===== src/rtl/switch_entry_pkg.sv =====
// Shared constants and FSM encoding for the switch/pushbutton hex entry path.
package switch_entry_pkg;

    localparam int unsigned NIBBLES             = 4;
    localparam int unsigned NIB_W               = 4;
    localparam int unsigned WORD_W              = NIBBLES * NIB_W;
    localparam int unsigned IDX_W               = 2;
    localparam int unsigned DEBOUNCE_CYCLES_DEF = 200000;

    typedef enum logic [1:0] {
        ST_IDLE    = 2'd0,
        ST_COLLECT = 2'd1,
        ST_DONE    = 2'd2
    } state_e;

endpackage


===== src/rtl/switch_entry_debounce_sync.sv =====
// Per-bit 2-FF synchroniser, stability-counter debouncer and rising-edge pulse.
module debounce_sync #(
    parameter int unsigned WIDTH           = 1,
    parameter int unsigned DEBOUNCE_CYCLES = 200000,
    parameter int unsigned CNT_W           = 18
) (
    input  logic             clk,
    input  logic             rst_n,
    input  logic [WIDTH-1:0] din,
    output logic [WIDTH-1:0] level,
    output logic [WIDTH-1:0] rise
);

    localparam logic [CNT_W-1:0] CNT_MAX = CNT_W'(DEBOUNCE_CYCLES - 1);

    logic [WIDTH-1:0] sync1_q, sync1_d;
    logic [WIDTH-1:0] sync2_q, sync2_d;
    logic [WIDTH-1:0] level_q, level_d;
    logic [WIDTH-1:0] rise_q,  rise_d;
    logic [CNT_W-1:0] cnt_q [WIDTH];
    logic [CNT_W-1:0] cnt_d [WIDTH];

    // Level flips only after DEBOUNCE_CYCLES consecutive cycles of disagreement.
    always_comb begin
        sync1_d = din;
        sync2_d = sync1_q;
        level_d = level_q;
        for (int i = 0; i < int'(WIDTH); i++) begin
            cnt_d[i] = '0;
            if (sync2_q[i] != level_q[i]) begin
                if (cnt_q[i] == CNT_MAX) begin
                    level_d[i] = ~level_q[i];
                end else begin
                    cnt_d[i] = cnt_q[i] + CNT_W'(1);
                end
            end
        end
        rise_d = level_d & ~level_q;
    end

    always_ff @(posedge clk or negedge rst_n) begin
        if (!rst_n) begin
            sync1_q <= '0;
            sync2_q <= '0;
            level_q <= '0;
            rise_q  <= '0;
            for (int i = 0; i < int'(WIDTH); i++) cnt_q[i] <= '0;
        end else begin
            sync1_q <= sync1_d;
            sync2_q <= sync2_d;
            level_q <= level_d;
            rise_q  <= rise_d;
            for (int i = 0; i < int'(WIDTH); i++) cnt_q[i] <= cnt_d[i];
        end
    end

    assign level = level_q;
    assign rise  = rise_q;

endmodule


===== src/rtl/switch_entry.sv =====
// Debounced switch/pushbutton hex-word entry; four nibbles committed with enter.
// SWITCH_ENTRY_PREVIEW_EN builds the live accumulator echo on preview.
module switch_entry
    import switch_entry_pkg::*;
#(
    parameter int unsigned DEBOUNCE_CYCLES = DEBOUNCE_CYCLES_DEF,
    parameter int unsigned CNT_W           = 18
) (
    input  logic              clk,
    input  logic              reset,
    input  logic [NIB_W-1:0]  switch,
    input  logic              btn_enter,
    input  logic              btn_clear,
    output logic [WORD_W-1:0] data_out,
    output logic              data_valid,
    output logic [IDX_W-1:0]  digit_idx,
    output logic              busy,
    output logic [WORD_W-1:0] preview
);

    logic [NIB_W-1:0] sw_level;
    logic [NIB_W-1:0] sw_rise_unused;
    logic             enter_level_unused, clear_level_unused;
    logic             enter_press, clear_press;

    debounce_sync #(.WIDTH(NIB_W), .DEBOUNCE_CYCLES(DEBOUNCE_CYCLES), .CNT_W(CNT_W)) u_sw (
        .clk(clk), .rst_n(reset), .din(switch), .level(sw_level), .rise(sw_rise_unused)
    );
    debounce_sync #(.WIDTH(1), .DEBOUNCE_CYCLES(DEBOUNCE_CYCLES), .CNT_W(CNT_W)) u_enter (
        .clk(clk), .rst_n(reset), .din(btn_enter), .level(enter_level_unused), .rise(enter_press)
    );
    debounce_sync #(.WIDTH(1), .DEBOUNCE_CYCLES(DEBOUNCE_CYCLES), .CNT_W(CNT_W)) u_clear (
        .clk(clk), .rst_n(reset), .din(btn_clear), .level(clear_level_unused), .rise(clear_press)
    );

    state_e            state_q, state_d;
    logic [WORD_W-1:0] acc_q, acc_d;
    logic [IDX_W-1:0]  idx_q, idx_d;
    logic [WORD_W-1:0] data_out_q, data_out_d;
    logic              data_valid_q, data_valid_d;
    logic              busy_q, busy_d;

    // Entry FSM; a clear press overrides everything else in the same cycle.
    always_comb begin
        state_d      = state_q;
        acc_d        = acc_q;
        idx_d        = idx_q;
        data_out_d   = data_out_q;
        data_valid_d = 1'b0;
        case (state_q)
            ST_IDLE: begin
                if (enter_press) begin
                    acc_d   = {(WORD_W - NIB_W)'(0), sw_level};
                    idx_d   = IDX_W'(1);
                    state_d = ST_COLLECT;
                end
            end
            ST_COLLECT: begin
                if (enter_press) begin
                    acc_d[{idx_q, 2'b00} +: NIB_W] = sw_level;
                    idx_d = idx_q + IDX_W'(1);
                    if (idx_q == IDX_W'(NIBBLES - 1)) state_d = ST_DONE;
                end
            end
            ST_DONE: begin
                data_out_d   = acc_q;
                data_valid_d = 1'b1;
                state_d      = ST_IDLE;
            end
            default: state_d = ST_IDLE;
        endcase
        if (clear_press) begin
            acc_d        = '0;
            idx_d        = '0;
            state_d      = ST_IDLE;
            data_out_d   = data_out_q;
            data_valid_d = 1'b0;
        end
        busy_d = (idx_d != '0);
    end

    always_ff @(posedge clk or negedge reset) begin
        if (!reset) begin
            state_q      <= ST_IDLE;
            acc_q        <= '0;
            idx_q        <= '0;
            data_out_q   <= '0;
            data_valid_q <= 1'b0;
            busy_q       <= 1'b0;
        end else begin
            state_q      <= state_d;
            acc_q        <= acc_d;
            idx_q        <= idx_d;
            data_out_q   <= data_out_d;
            data_valid_q <= data_valid_d;
            busy_q       <= busy_d;
        end
    end

    assign data_out   = data_out_q;
    assign data_valid = data_valid_q;
    assign digit_idx  = idx_q;
    assign busy       = busy_q;

`ifdef SWITCH_ENTRY_PREVIEW_EN
    logic [WORD_W-1:0] preview_q, preview_d;

    // Accumulator with the pending nibble replaced by the live switch value.
    always_comb begin
        preview_d = acc_d;
        preview_d[{idx_d, 2'b00} +: NIB_W] = sw_level;
    end

    always_ff @(posedge clk or negedge reset) begin
        if (!reset) preview_q <= '0;
        else        preview_q <= preview_d;
    end

    assign preview = preview_q;
`else
    assign preview = '0;
`endif

endmodule


===== config.mk =====
export PLATFORM = ihp-sg13g2
export DESIGN_NAME = switch_entry
export DESIGN_NICKNAME = d
export VERILOG_FILES = /design/src/rtl/switch_entry_pkg.sv /design/src/rtl/switch_entry_debounce_sync.sv /design/src/rtl/switch_entry.sv
export SDC_FILE = /design/constraint.sdc
export NUM_CORES = 1
export LEC_CHECK = 0
export BUFFER_PORTS_ARGS = -buffer_cell sg13g2_buf_2
export CAP_MARGIN = 20
export CORE_ASPECT_RATIO = 2
export CORE_UTILIZATION = 35
export DETAILED_ROUTE_END_ITERATION = 10
export SETUP_SLACK_MARGIN = 0.1
export SLEW_MARGIN = 5
export SYNTH_ARGS = -nofsm -noshare
export SYNTH_HDL_FRONTEND = slang
export SYNTH_SLANG_ARGS = --single-unit

===== constraint.sdc =====
create_clock -name clk -period 2.7 [get_ports clk]
set_input_delay 0.27 -clock clk [delete_from_list [all_inputs] [get_ports clk]]
set_output_delay 0.27 -clock clk [all_outputs]
set_load 0.1 [all_outputs]

==> results of run 1 <==
## cells in the final DEF (no fill, tap or decap), drive strengths merged
| master | instances |
|---|---|
| nor4 | 30 |
| nor2b | 7 |
| a21oi | 19 |
| dfrbpq | 166 |
| or4 | 1 |
| nor2 | 114 |
| a21o | 19 |
| or3 | 8 |
| buf | 125 |
| xnor2 | 60 |
| and3 | 4 |
| nand3b | 2 |
| or2 | 7 |
| xor2 | 30 |
| nand2b | 3 |
| nor3 | 25 |
| mux2 | 23 |
| a221oi | 1 |
| o21ai | 25 |
| nand3 | 39 |
| inv | 32 |
| and2 | 13 |
| tielo | 16 |
| nand4 | 33 |
| and4 | 12 |
| nand2 | 40 |
## stage by stage
step | hold WS, ps | area [sq um] | std cells | util [%]
final | 70.64 | 16660 | 854 | 41.22
after global routing | 25.01 | 16660 | 854 | 41.22
after CTS | 30.01 | 16660 | 854 | 41.22
after detailed placement | 186.5 | 14400 | 799 | 35.64
after global placement | 184.7 | 14400 | 799 | 35.64
after floorplan | 183.6 | 14400 | 793 | -
## sequential cells by signal (all words and copies together) (netlist names)
register	count
u_sw.cnt_q	72
u_clear.sync1_q	1
data_out	16
u_enter.cnt_q	18
u_enter.level	1
state_q	2
digit_idx	2
data_valid	1
u_clear.sync2_q	1
u_clear.level	1
u_clear.rise	1
u_enter.rise	1
busy	1
u_sw.sync2_q	4
u_enter.sync2_q	1
u_sw.level	4
acc_q	16
u_clear.cnt_q	18
u_enter.sync1_q	1
u_sw.sync1_q	4
## cell usage after synthesis, types with 19 or more instances
library cell	number	area (sq um)
nand4_1	33	359.3
nand2_1	40	290.3
xor2_1	30	435.5
nor3_1	25	226.8
nand3_1	39	353.8
buf_1	47	341.1
dfrbpq_1	166	8132
o21ai_1	25	226.8
a21o_1	19	241.3
a21oi_1	19	172.4
nor2_1	114	827.4
inv_1	26	141.5
nor4_1	29	315.7
mux2_1	23	417.3
xnor2_1	60	870.9
## layout make-up
type                       instances  share of cell area [%]
sequential                       166                   48.82
multi-input combinational        515                   32.49
clock buffer                      49                   13.34
timing repair buffer              76                   3.605
inverter                          26                  0.8496
tie                               16                  0.6971
clock inverter                     6                  0.1961
## cells by family after synthesis
family	Yosys count	share of synthesized area, %
compound gates	64	4.584
simple gates	338	21.23
xor+xnor	90	9.143
flops	166	56.91
other cells	1	0.05079
mux	23	2.921
buf+inv	96	5.156
## worst min-delay path by stage
stage | startpoint | end | slack (ps) | depth (start not counted)
after floorplan | u_clear.sync1_q | u_clear.sync2_q | 180 | 0
after global placement | u_enter.sync1_q | u_enter.sync2_q | 180 | 0
after detailed placement | u_enter.sync1_q | u_enter.sync2_q | 190 | 0
after CTS | btn_enter | u_enter.sync1_q | 30 | 1
after global routing | btn_enter | u_enter.sync1_q | 30 | 1
final | btn_enter | u_enter.sync1_q | 70 | 1
## routing by layer
layer / vias to the layer above / track usage [%] / routed length [um]
Metal1: 2897 / - / -
Metal4: 0 / 0.1233 / 652
Metal2: 2430 / 15.37 / 13200
Metal5: - / 0 / 0
Metal3: 107 / 6.520 / 7455
## power by group through the flow
stage / sequential, W / clock [W] / combinational [W]
after floorplan: 0.00340 / 0 / 0.0000887
after global placement: 0.00340 / 0 / 0.000125
after detailed placement: 0.00340 / 0 / 0.000126
after CTS: 0.00338 / 0.00362 / 0.000127
after global routing: 0.00338 / 0.00373 / 0.000137
final: 0.00338 / 0.00358 / 0.000125
## worst max-delay path, stage by stage (launching register included)
cell      delay [ps]
dfrbpq_1         230
nand4_1          340
buf_1            190
nor4_2           210
nand3b_1         120
a221oi_1         140
==> flow_metrics.tcl, run 1 <==
set metrics [dict create \
    antenna_found_initial 0 \
    clk_path_buf_depth 3 \
    cp-endpoint "u_enter.cnt_q[17]" \
    drv_fanout 1 \
    fill_cells 2403 \
    worstMarginPinSlew_ps 383.2 \
    max-slew-margin-rel_pct 84.72 \
    startpoint "u_enter.cnt_q[0]" \
    nWellTaps 0 \
    die_w_um 177.9 \
    drc 0 \
    worst-setup-path-type "reg2reg" \
    fin_nets 858 \
    drive_above_1_share_pct 9.016 \
    insertion_delay_ps 290 \
    ff2ff_setup_slack_ps 1340 \
    timing.rr.start "u_enter.cnt_q[0]" \
    status "finished with violations" \
    drt_iter0_markers 316 \
    skew_ps 12.94 \
    clkSinkCount 166 \
    power_density_nw_per_um2 425.2 \
    clkTransAtPathRegs_ps 20 \
    drt-total-wl_mm 21.30 \
    vias 5434 \
    multi_input_area_sq_um 5412 \
    pwr-share-comb_pct 1.8 \
    dp_slack_ps 1354 \
    drt_pass1_iterations 4 \
    vias_per_cell 6.363 \
    syn_avg_cell_area_sq_um 18.37 \
    reg2reg_depth 5 \
    fp.dieArea_sq_um 57050 \
    area_growth_pct 16.58 \
    cts-root-buf "buf_16" \
    synthesis.area_sq_um 14290 \
    grt_max_degree 17 \
    gp_routability_congestion 0.4728 \
    cp_max_fo 7 \
    p_seq_share_pct 47.7 \
    min_period_ps 1356 \
    maxSlewViolCount 0 \
    hold_class "in2reg" \
    start_util_pct 35.35 \
    synthCells 778 \
    synth-main-ff-cell "dfrbpq_1" \
    internal-power_w 0.006018 \
    maxCapViolCount 0 \
    cts_hold_buf 0 \
    diodes 0 \
    grt_setup_unrepaired "false" \
    finalWorstSetupSlack_ps 1344 \
    regArea_sq_um 8132 \
    rows 75 \
    timing.rr.end "u_enter.cnt_q[17]" \
    final-hold-violation-count 0 \
    p_leak_nw 1590 \
    ys_ff_latch 166 \
    critPathLaunchType "register" \
    post-cts-setup-buffers 0 \
    grt_pass1_vias 5468 \
    ir_drop_mv 6.706 \
    coreArea_sq_um 40420 \
    htree_levels 5 \
    fp.dieH_um 320.7 \
    total_power_w 0.007083 \
    p_sw_share_pct 15.02 \
    p_switching_w 0.001064 \
    cts-resized-gates 0 \
    grt_overflow 0 \
    worstPathArrival_ps 1500 \
    p_clk_share_pct 50.5 \
    drtAntennaViolNets 0 \
    failed_checks "max-fanout violations" \
    wl_per_cell_um 24.94 \
    io_pins 44 \
    yosysSeqAreaShare_pct 56.91 \
    period_share_pct 50.23 \
    portBuffers 27 \
    grt_pass1_wl_mm 35.05 \
    cts_buffers 49 \
    yosysWarningCount 1 \
    grt_usage_pct 5.284 \
    dp.final_hpwl_mm 15.64 \
    finalSetupViolations 0 \
    tns_ps 0 \
    worstSetupEndpointType "register" \
    cts_tree "done" \
    ys_types 30 \
    critPathRequiredTime_ps 2850 \
    timing.fmax_mhz 737.3 \
]
(Power assumes the default switching activity.)
==> inputs of run 2 (changes only) <==
clock period = 1.1 ns   (was 2.7 ns; I/O delays follow)
==> flow_metrics.tcl, run 2 (synthesized netlist as in run 1, its figures left out) <==
set metrics [dict create \
    worst-setup-path-type "reg2reg" \
    cts_buffers 49 \
    pwr-share-comb_pct 2.2 \
    max_flop_register "u_sw.cnt_q" \
    gp_routability_congestion 0.4647 \
    grt_pass1_vias 5860 \
    cp_max_fo 5 \
    fin_nets 1019 \
    internal-power_w 0.01484 \
    start_util_pct 35.35 \
    final_common_cell "buf_1" \
    drive_above_1_share_pct 24.11 \
    vias_per_cell 6.071 \
    io_pins 44 \
    maxSlewViolCount 0 \
    dp.final_hpwl_mm 16.71 \
    tns_ps 0 \
    maxCapViolCount 0 \
    p_clk_share_pct 50.4 \
    drt_iter0_markers 432 \
    grt_overflow 0 \
    critPathLaunchType "register" \
    cts_tree "done" \
    p_leak_nw 1498 \
    ir_drop_mv 23.79 \
    top_regs "u_sw.cnt_q x72, u_clear.cnt_q x18, u_enter.cnt_q x18" \
    p_switching_w 0.002648 \
    coreArea_sq_um 40420 \
    hold_class "in2async" \
    grt_usage_pct 5.650 \
    finalSetupViolations 0 \
    nWellTaps 0 \
    final-hold-violation-count 0 \
    drc 0 \
    holdWs_ps 70.76 \
    clkSinkCount 166 \
    worstPathArrival_ps 1230 \
    largest_reg_flops 72 \
    grt_setup_unrepaired "true" \
    antenna_found_initial 0 \
    cpPeakStageDelay_ps 190 \
    grt_pass1_wl_mm 37.81 \
    wl_per_cell_um 24.16 \
    insertion_delay_ps 290 \
    drtAntennaViolNets 0 \
    drv_fanout 1 \
    fp.dieArea_sq_um 57050 \
    min_period_ps 1080 \
    diodes 0 \
    drt-total-wl_mm 24.55 \
    clkTransAtPathRegs_ps 20 \
    worstSetupEndpointType "register" \
    cp_top_family "simple AND/OR/NAND/NOR gates" \
    fp.dieH_um 320.7 \
    grt_max_degree 17 \
    area_growth_pct 30.98 \
    critPathRequiredTime_ps 1250 \
    die_w_um 177.9 \
    max-slew-margin-rel_pct 89.37 \
    crit_path_top_delay_cell "dfrbpq_2" \
    failed_checks "max-fanout violations" \
    period_share_pct 98.21 \
    worstMarginPinSlew_ps 266.4 \
    clk_path_buf_depth 3 \
    startpoint "u_enter.cnt_q[7]" \
    crit_buf_inv 2 \
    rows 75 \
    p_seq_share_pct 47.4 \
    utilization_pct 46.31 \
    skew_ps 11.64 \
    mostFrequentLayoutCells "145 x buf_1, 123 x dfrbpq_1, 104 x nor2_1, 63 x buf_2, 60 x xnor2_1" \
    power_density_nw_per_um2 934.4 \
    vias 6168 \
    p_sw_share_pct 15.15 \
    portBuffers 27 \
    timing.rr.start "u_enter.cnt_q[7]" \
    status "finished with violations" \
    cts-root-buf "buf_16" \
    timing.fmax_mhz 925.6 \
    htree_levels 5 \
    drt_pass1_iterations 4 \
    worstPathCellList "nand4_1 > buf_4 > buf_2 > nor4_2 > xnor2_1 > nor3_2" \
]
==> run 2: final timing paths <==
path                       slack [ps]                end  cells past startpoint
max                                20  u_enter.cnt_q[16]                      6
min                                70          acc_q[11]                      1
max reg2reg                        20  u_enter.cnt_q[16]                      6
min reg2reg                       190    u_enter.sync2_q                      0
max in group asynchronous         570     u_sw.cnt_q[41]                      3
min in group clk                  190    u_enter.sync2_q                      0
==> run 2: power by group through the flow <==
stage	combinational (W)	sequential, W	clock (W)
after detailed placement	0.000367	0.00834	0
after global routing	0.000423	0.00829	0.00919
after CTS	0.000385	0.00828	0.00890
after global placement	0.000364	0.00833	0
after floorplan	0.000218	0.00834	0
final	0.000388	0.00829	0.00881
==> run 2: what timing repair did <==
item / 4_1_cts / 5_1_grt
endpoints found under the setup margin: 74 / 88
pin swaps: 31 / 92
hold endpoints to repair: 6 / 0
setup buffers: 27 / 48
hold buffers: 6 / 0
gates resized for setup: 46 / 93
==> run 2: cell type report <==
cell class,count,area [sq um]
Fill cell,2240,21700
Sequential cell,166,8210
Multi-Input combinational cell,515,5868
Clock buffer,50,2230
Timing Repair Buffer,237,2117
Inverter,26,141.5
Tie cell,16,116.1
Clock inverter,6,32.66
==> run 2: layer usage <==
layer | wire (um) | global-route usage [%] | part of all wire (%)
Metal3 | 8102 | 6.600 | 33
Metal4 | 995 | 0.03854 | 4.1
Metal5 | 0 | 0 | 0
Metal2 | 15450 | 17.00 | 63
==> run 2: per-stage QoR <==
| stage | setup WS, ps | power, W | instances | cell area [sq um] |
|---|---|---|---|---|
| finish | 19.65 | 0.01749 | 1016 | 18720 |
| global route | -12.00 | 0.01790 | 1016 | 18720 |
| CTS | 59.96 | 0.01757 | 968 | 17950 |
| detailed placement | -12.19 | 0.008704 | 879 | 15110 |
| global placement | 5.297 | 0.008698 | 879 | 15110 |
| floorplan | 74.00 | 0.008559 | 793 | 14480 |
==> run 2: worst reg2reg max path, delay by kind of cell, from the launching register on <==
kind	cells	stage delay, ps
AND/OR/NAND/NOR	3	390
buffers and inverters	2	210
flip-flops	1	190
XOR/XNOR	1	170
==> inputs of run 3 (changes only) <==
MAX_ROUTING_LAYER = Metal4   (was not set)
==> flow_metrics.tcl, run 3 (synthesized netlist as in run 1, its figures left out) <==
set metrics [dict create \
    cts_tree "done" \
    fp.dieH_um 320.7 \
    final-hold-violation-count 0 \
    worstMarginPinSlew_ps 259.9 \
    total_power_w 0.01748 \
    period_share_pct 94.71 \
    cp_max_fo 7 \
    max-slew-margin-rel_pct 89.64 \
    grt_use_metal2_pct 17.03 \
    grt_usage_pct 7.777 \
    final_common_cell "buf_1" \
    status "finished with violations" \
    p_switching_w 0.002642 \
    maxSlewViolCount 0 \
    pwr-share-comb_pct 2.2 \
    wl_per_cell_um 23.99 \
    finalSetupViolations 0 \
    crit_path_top_delay_cell "dfrbpq_1" \
    coreArea_sq_um 40420 \
    ir_drop_mv 23.73 \
    fill_cells 2253 \
    vias_per_cell 6.112 \
    critPathLaunchType "register" \
    clkTransAtPathRegs_ps 20 \
    use_metal4_pct 0.03854 \
    cts-root-buf "buf_16" \
    p_seq_share_pct 47.4 \
    drc 0 \
    start_util_pct 35.35 \
    grt_pass1_vias 5884 \
    grt_overflow 0 \
    p_leak_nw 1500 \
    diodes 0 \
    nWellTaps 0 \
    power_density_nw_per_um2 938.6 \
    grt_busiest_layer "Metal2" \
    drtAntennaViolNets 0 \
    failed_checks "max-fanout violations" \
    worst-setup-path-type "reg2reg" \
    drv_fanout 1 \
    p_sw_share_pct 15.11 \
    fin_nets 1015 \
    vias 6185 \
    dp.final_hpwl_mm 16.71 \
    portBuffers 27 \
    grt_pass1_wl_mm 37.87 \
    cts_buffers 49 \
    worstPathCellList "nand4_1 > buf_2 > buf_4 > nor4_2 > xnor2_1 > nor2_1" \
    use_metal3_pct 6.569 \
    cpPeakStageDelay_ps 180 \
    insertion_delay_ps 290 \
    min_period_ps 1042 \
    htree_levels 5 \
    worstSetupEndpointType "register" \
    drt_pass1_iterations 5 \
    timing.fmax_mhz 959.8 \
    antenna_found_initial 0 \
    fp.dieArea_sq_um 57050 \
    clkSinkCount 166 \
    p_clk_share_pct 50.3 \
    critPathRequiredTime_ps 1260 \
    gp_routability_congestion 0.5729 \
    cp_top_family "simple AND/OR/NAND/NOR gates" \
    max_flop_register "u_sw.cnt_q" \
    worstPathArrival_ps 1200 \
    drive_above_1_share_pct 23.72 \
    holdWs_ps 69.58 \
    skew_ps 11.36 \
    grt_max_degree 17 \
    mostFrequentLayoutCells "142 x buf_1, 125 x dfrbpq_1, 101 x nor2_1, 65 x buf_2, 60 x xnor2_1" \
    grt_setup_unrepaired "true" \
    drt-total-wl_mm 24.28 \
    hold_class "in2async" \
    rows 75 \
    top_regs "u_sw.cnt_q x72, u_clear.cnt_q x18, u_enter.cnt_q x18" \
    io_pins 44 \
    maxCapViolCount 0 \
    internal-power_w 0.01484 \
    clk_path_buf_depth 3 \
    largest_reg_flops 72 \
    drt_iter0_markers 433 \
    crit_buf_inv 2 \
    area_growth_pct 30.35 \
    die_w_um 177.9 \
]
==> run 3: area by class of cell <==
class | count | area (sq um) | share of cell area [%]
Timing Repair Buffer | 233 | 2052 | 11.02
Clock buffer | 50 | 2230 | 11.97
Tie cell | 16 | 116.1 | 0.6235
Clock inverter | 6 | 32.66 | 0.1754
Sequential cell | 166 | 8207 | 44.06
Inverter | 26 | 141.5 | 0.7599
Multi-Input combinational cell | 515 | 5846 | 31.39
==> run 3: repair_timing <==
action,CTS,global route
setup buffers,27,44
setup endpoints to repair,74,88
endpoints found under the hold margin,6,0
cloned,0,0
pin swaps,31,82
hold buffers,6,0
resized for setup,46,88
==> run 3: final timing paths <==
check | slack (ps) | from | depth (start not counted) | endpoint
worst min-delay path | 70 | reset | 1 | acc_q[11]
max in group asynchronous | 570 | reset | 3 | u_sw.cnt_q[37]
worst max-delay path | 60 | u_sw.cnt_q[61] | 6 | u_sw.cnt_q[68]
min in group clk | 190 | u_enter.sync1_q | 0 | u_enter.sync2_q
worst max register to register | 60 | u_sw.cnt_q[61] | 6 | u_sw.cnt_q[68]
worst min register to register | 190 | u_enter.sync1_q | 0 | u_enter.sync2_q
==> run 3: layer usage <==
layer	vias up	routed length [um]
Metal5	-	0
Metal4	0	1142
Metal3	171	8022
Metal2	2807	15120
Metal1	3207	-
==> run 3: metrics by stage <==
step	util, %	setup TNS [ps]	cell area (sq um)	std cells	setup slack [ps]
after floorplan	-	0	14480	793	74.00
after global placement	37.39	0	15110	879	5.297
after detailed placement	37.39	-15.17	15110	879	-12.19
after CTS	44.42	0	17950	968	59.96
after global routing	46.08	-16.46	18620	1012	-12.82
final	46.08	0	18620	1012	58.17
==> run 3: power by group through the flow <==
stage | clock (W) | sequential [W] | combinational [W]
2_1_floorplan | 0 | 0.00834 | 0.000218
3_3_place_gp | 0 | 0.00833 | 0.000364
3_5_place_dp | 0 | 0.00834 | 0.000367
4_1_cts | 0.00890 | 0.00828 | 0.000385
5_1_grt | 0.00918 | 0.00829 | 0.000423
6_report | 0.00880 | 0.00829 | 0.000387
==> run 3: worst reg2reg max path, delay by kind of cell (launching register included) <==
kind / cells / stage delay, ps
XOR/XNOR: 1 / 120
flip-flops: 1 / 180
buffers and inverters: 2 / 210
AND/OR/NAND/NOR: 3 / 410
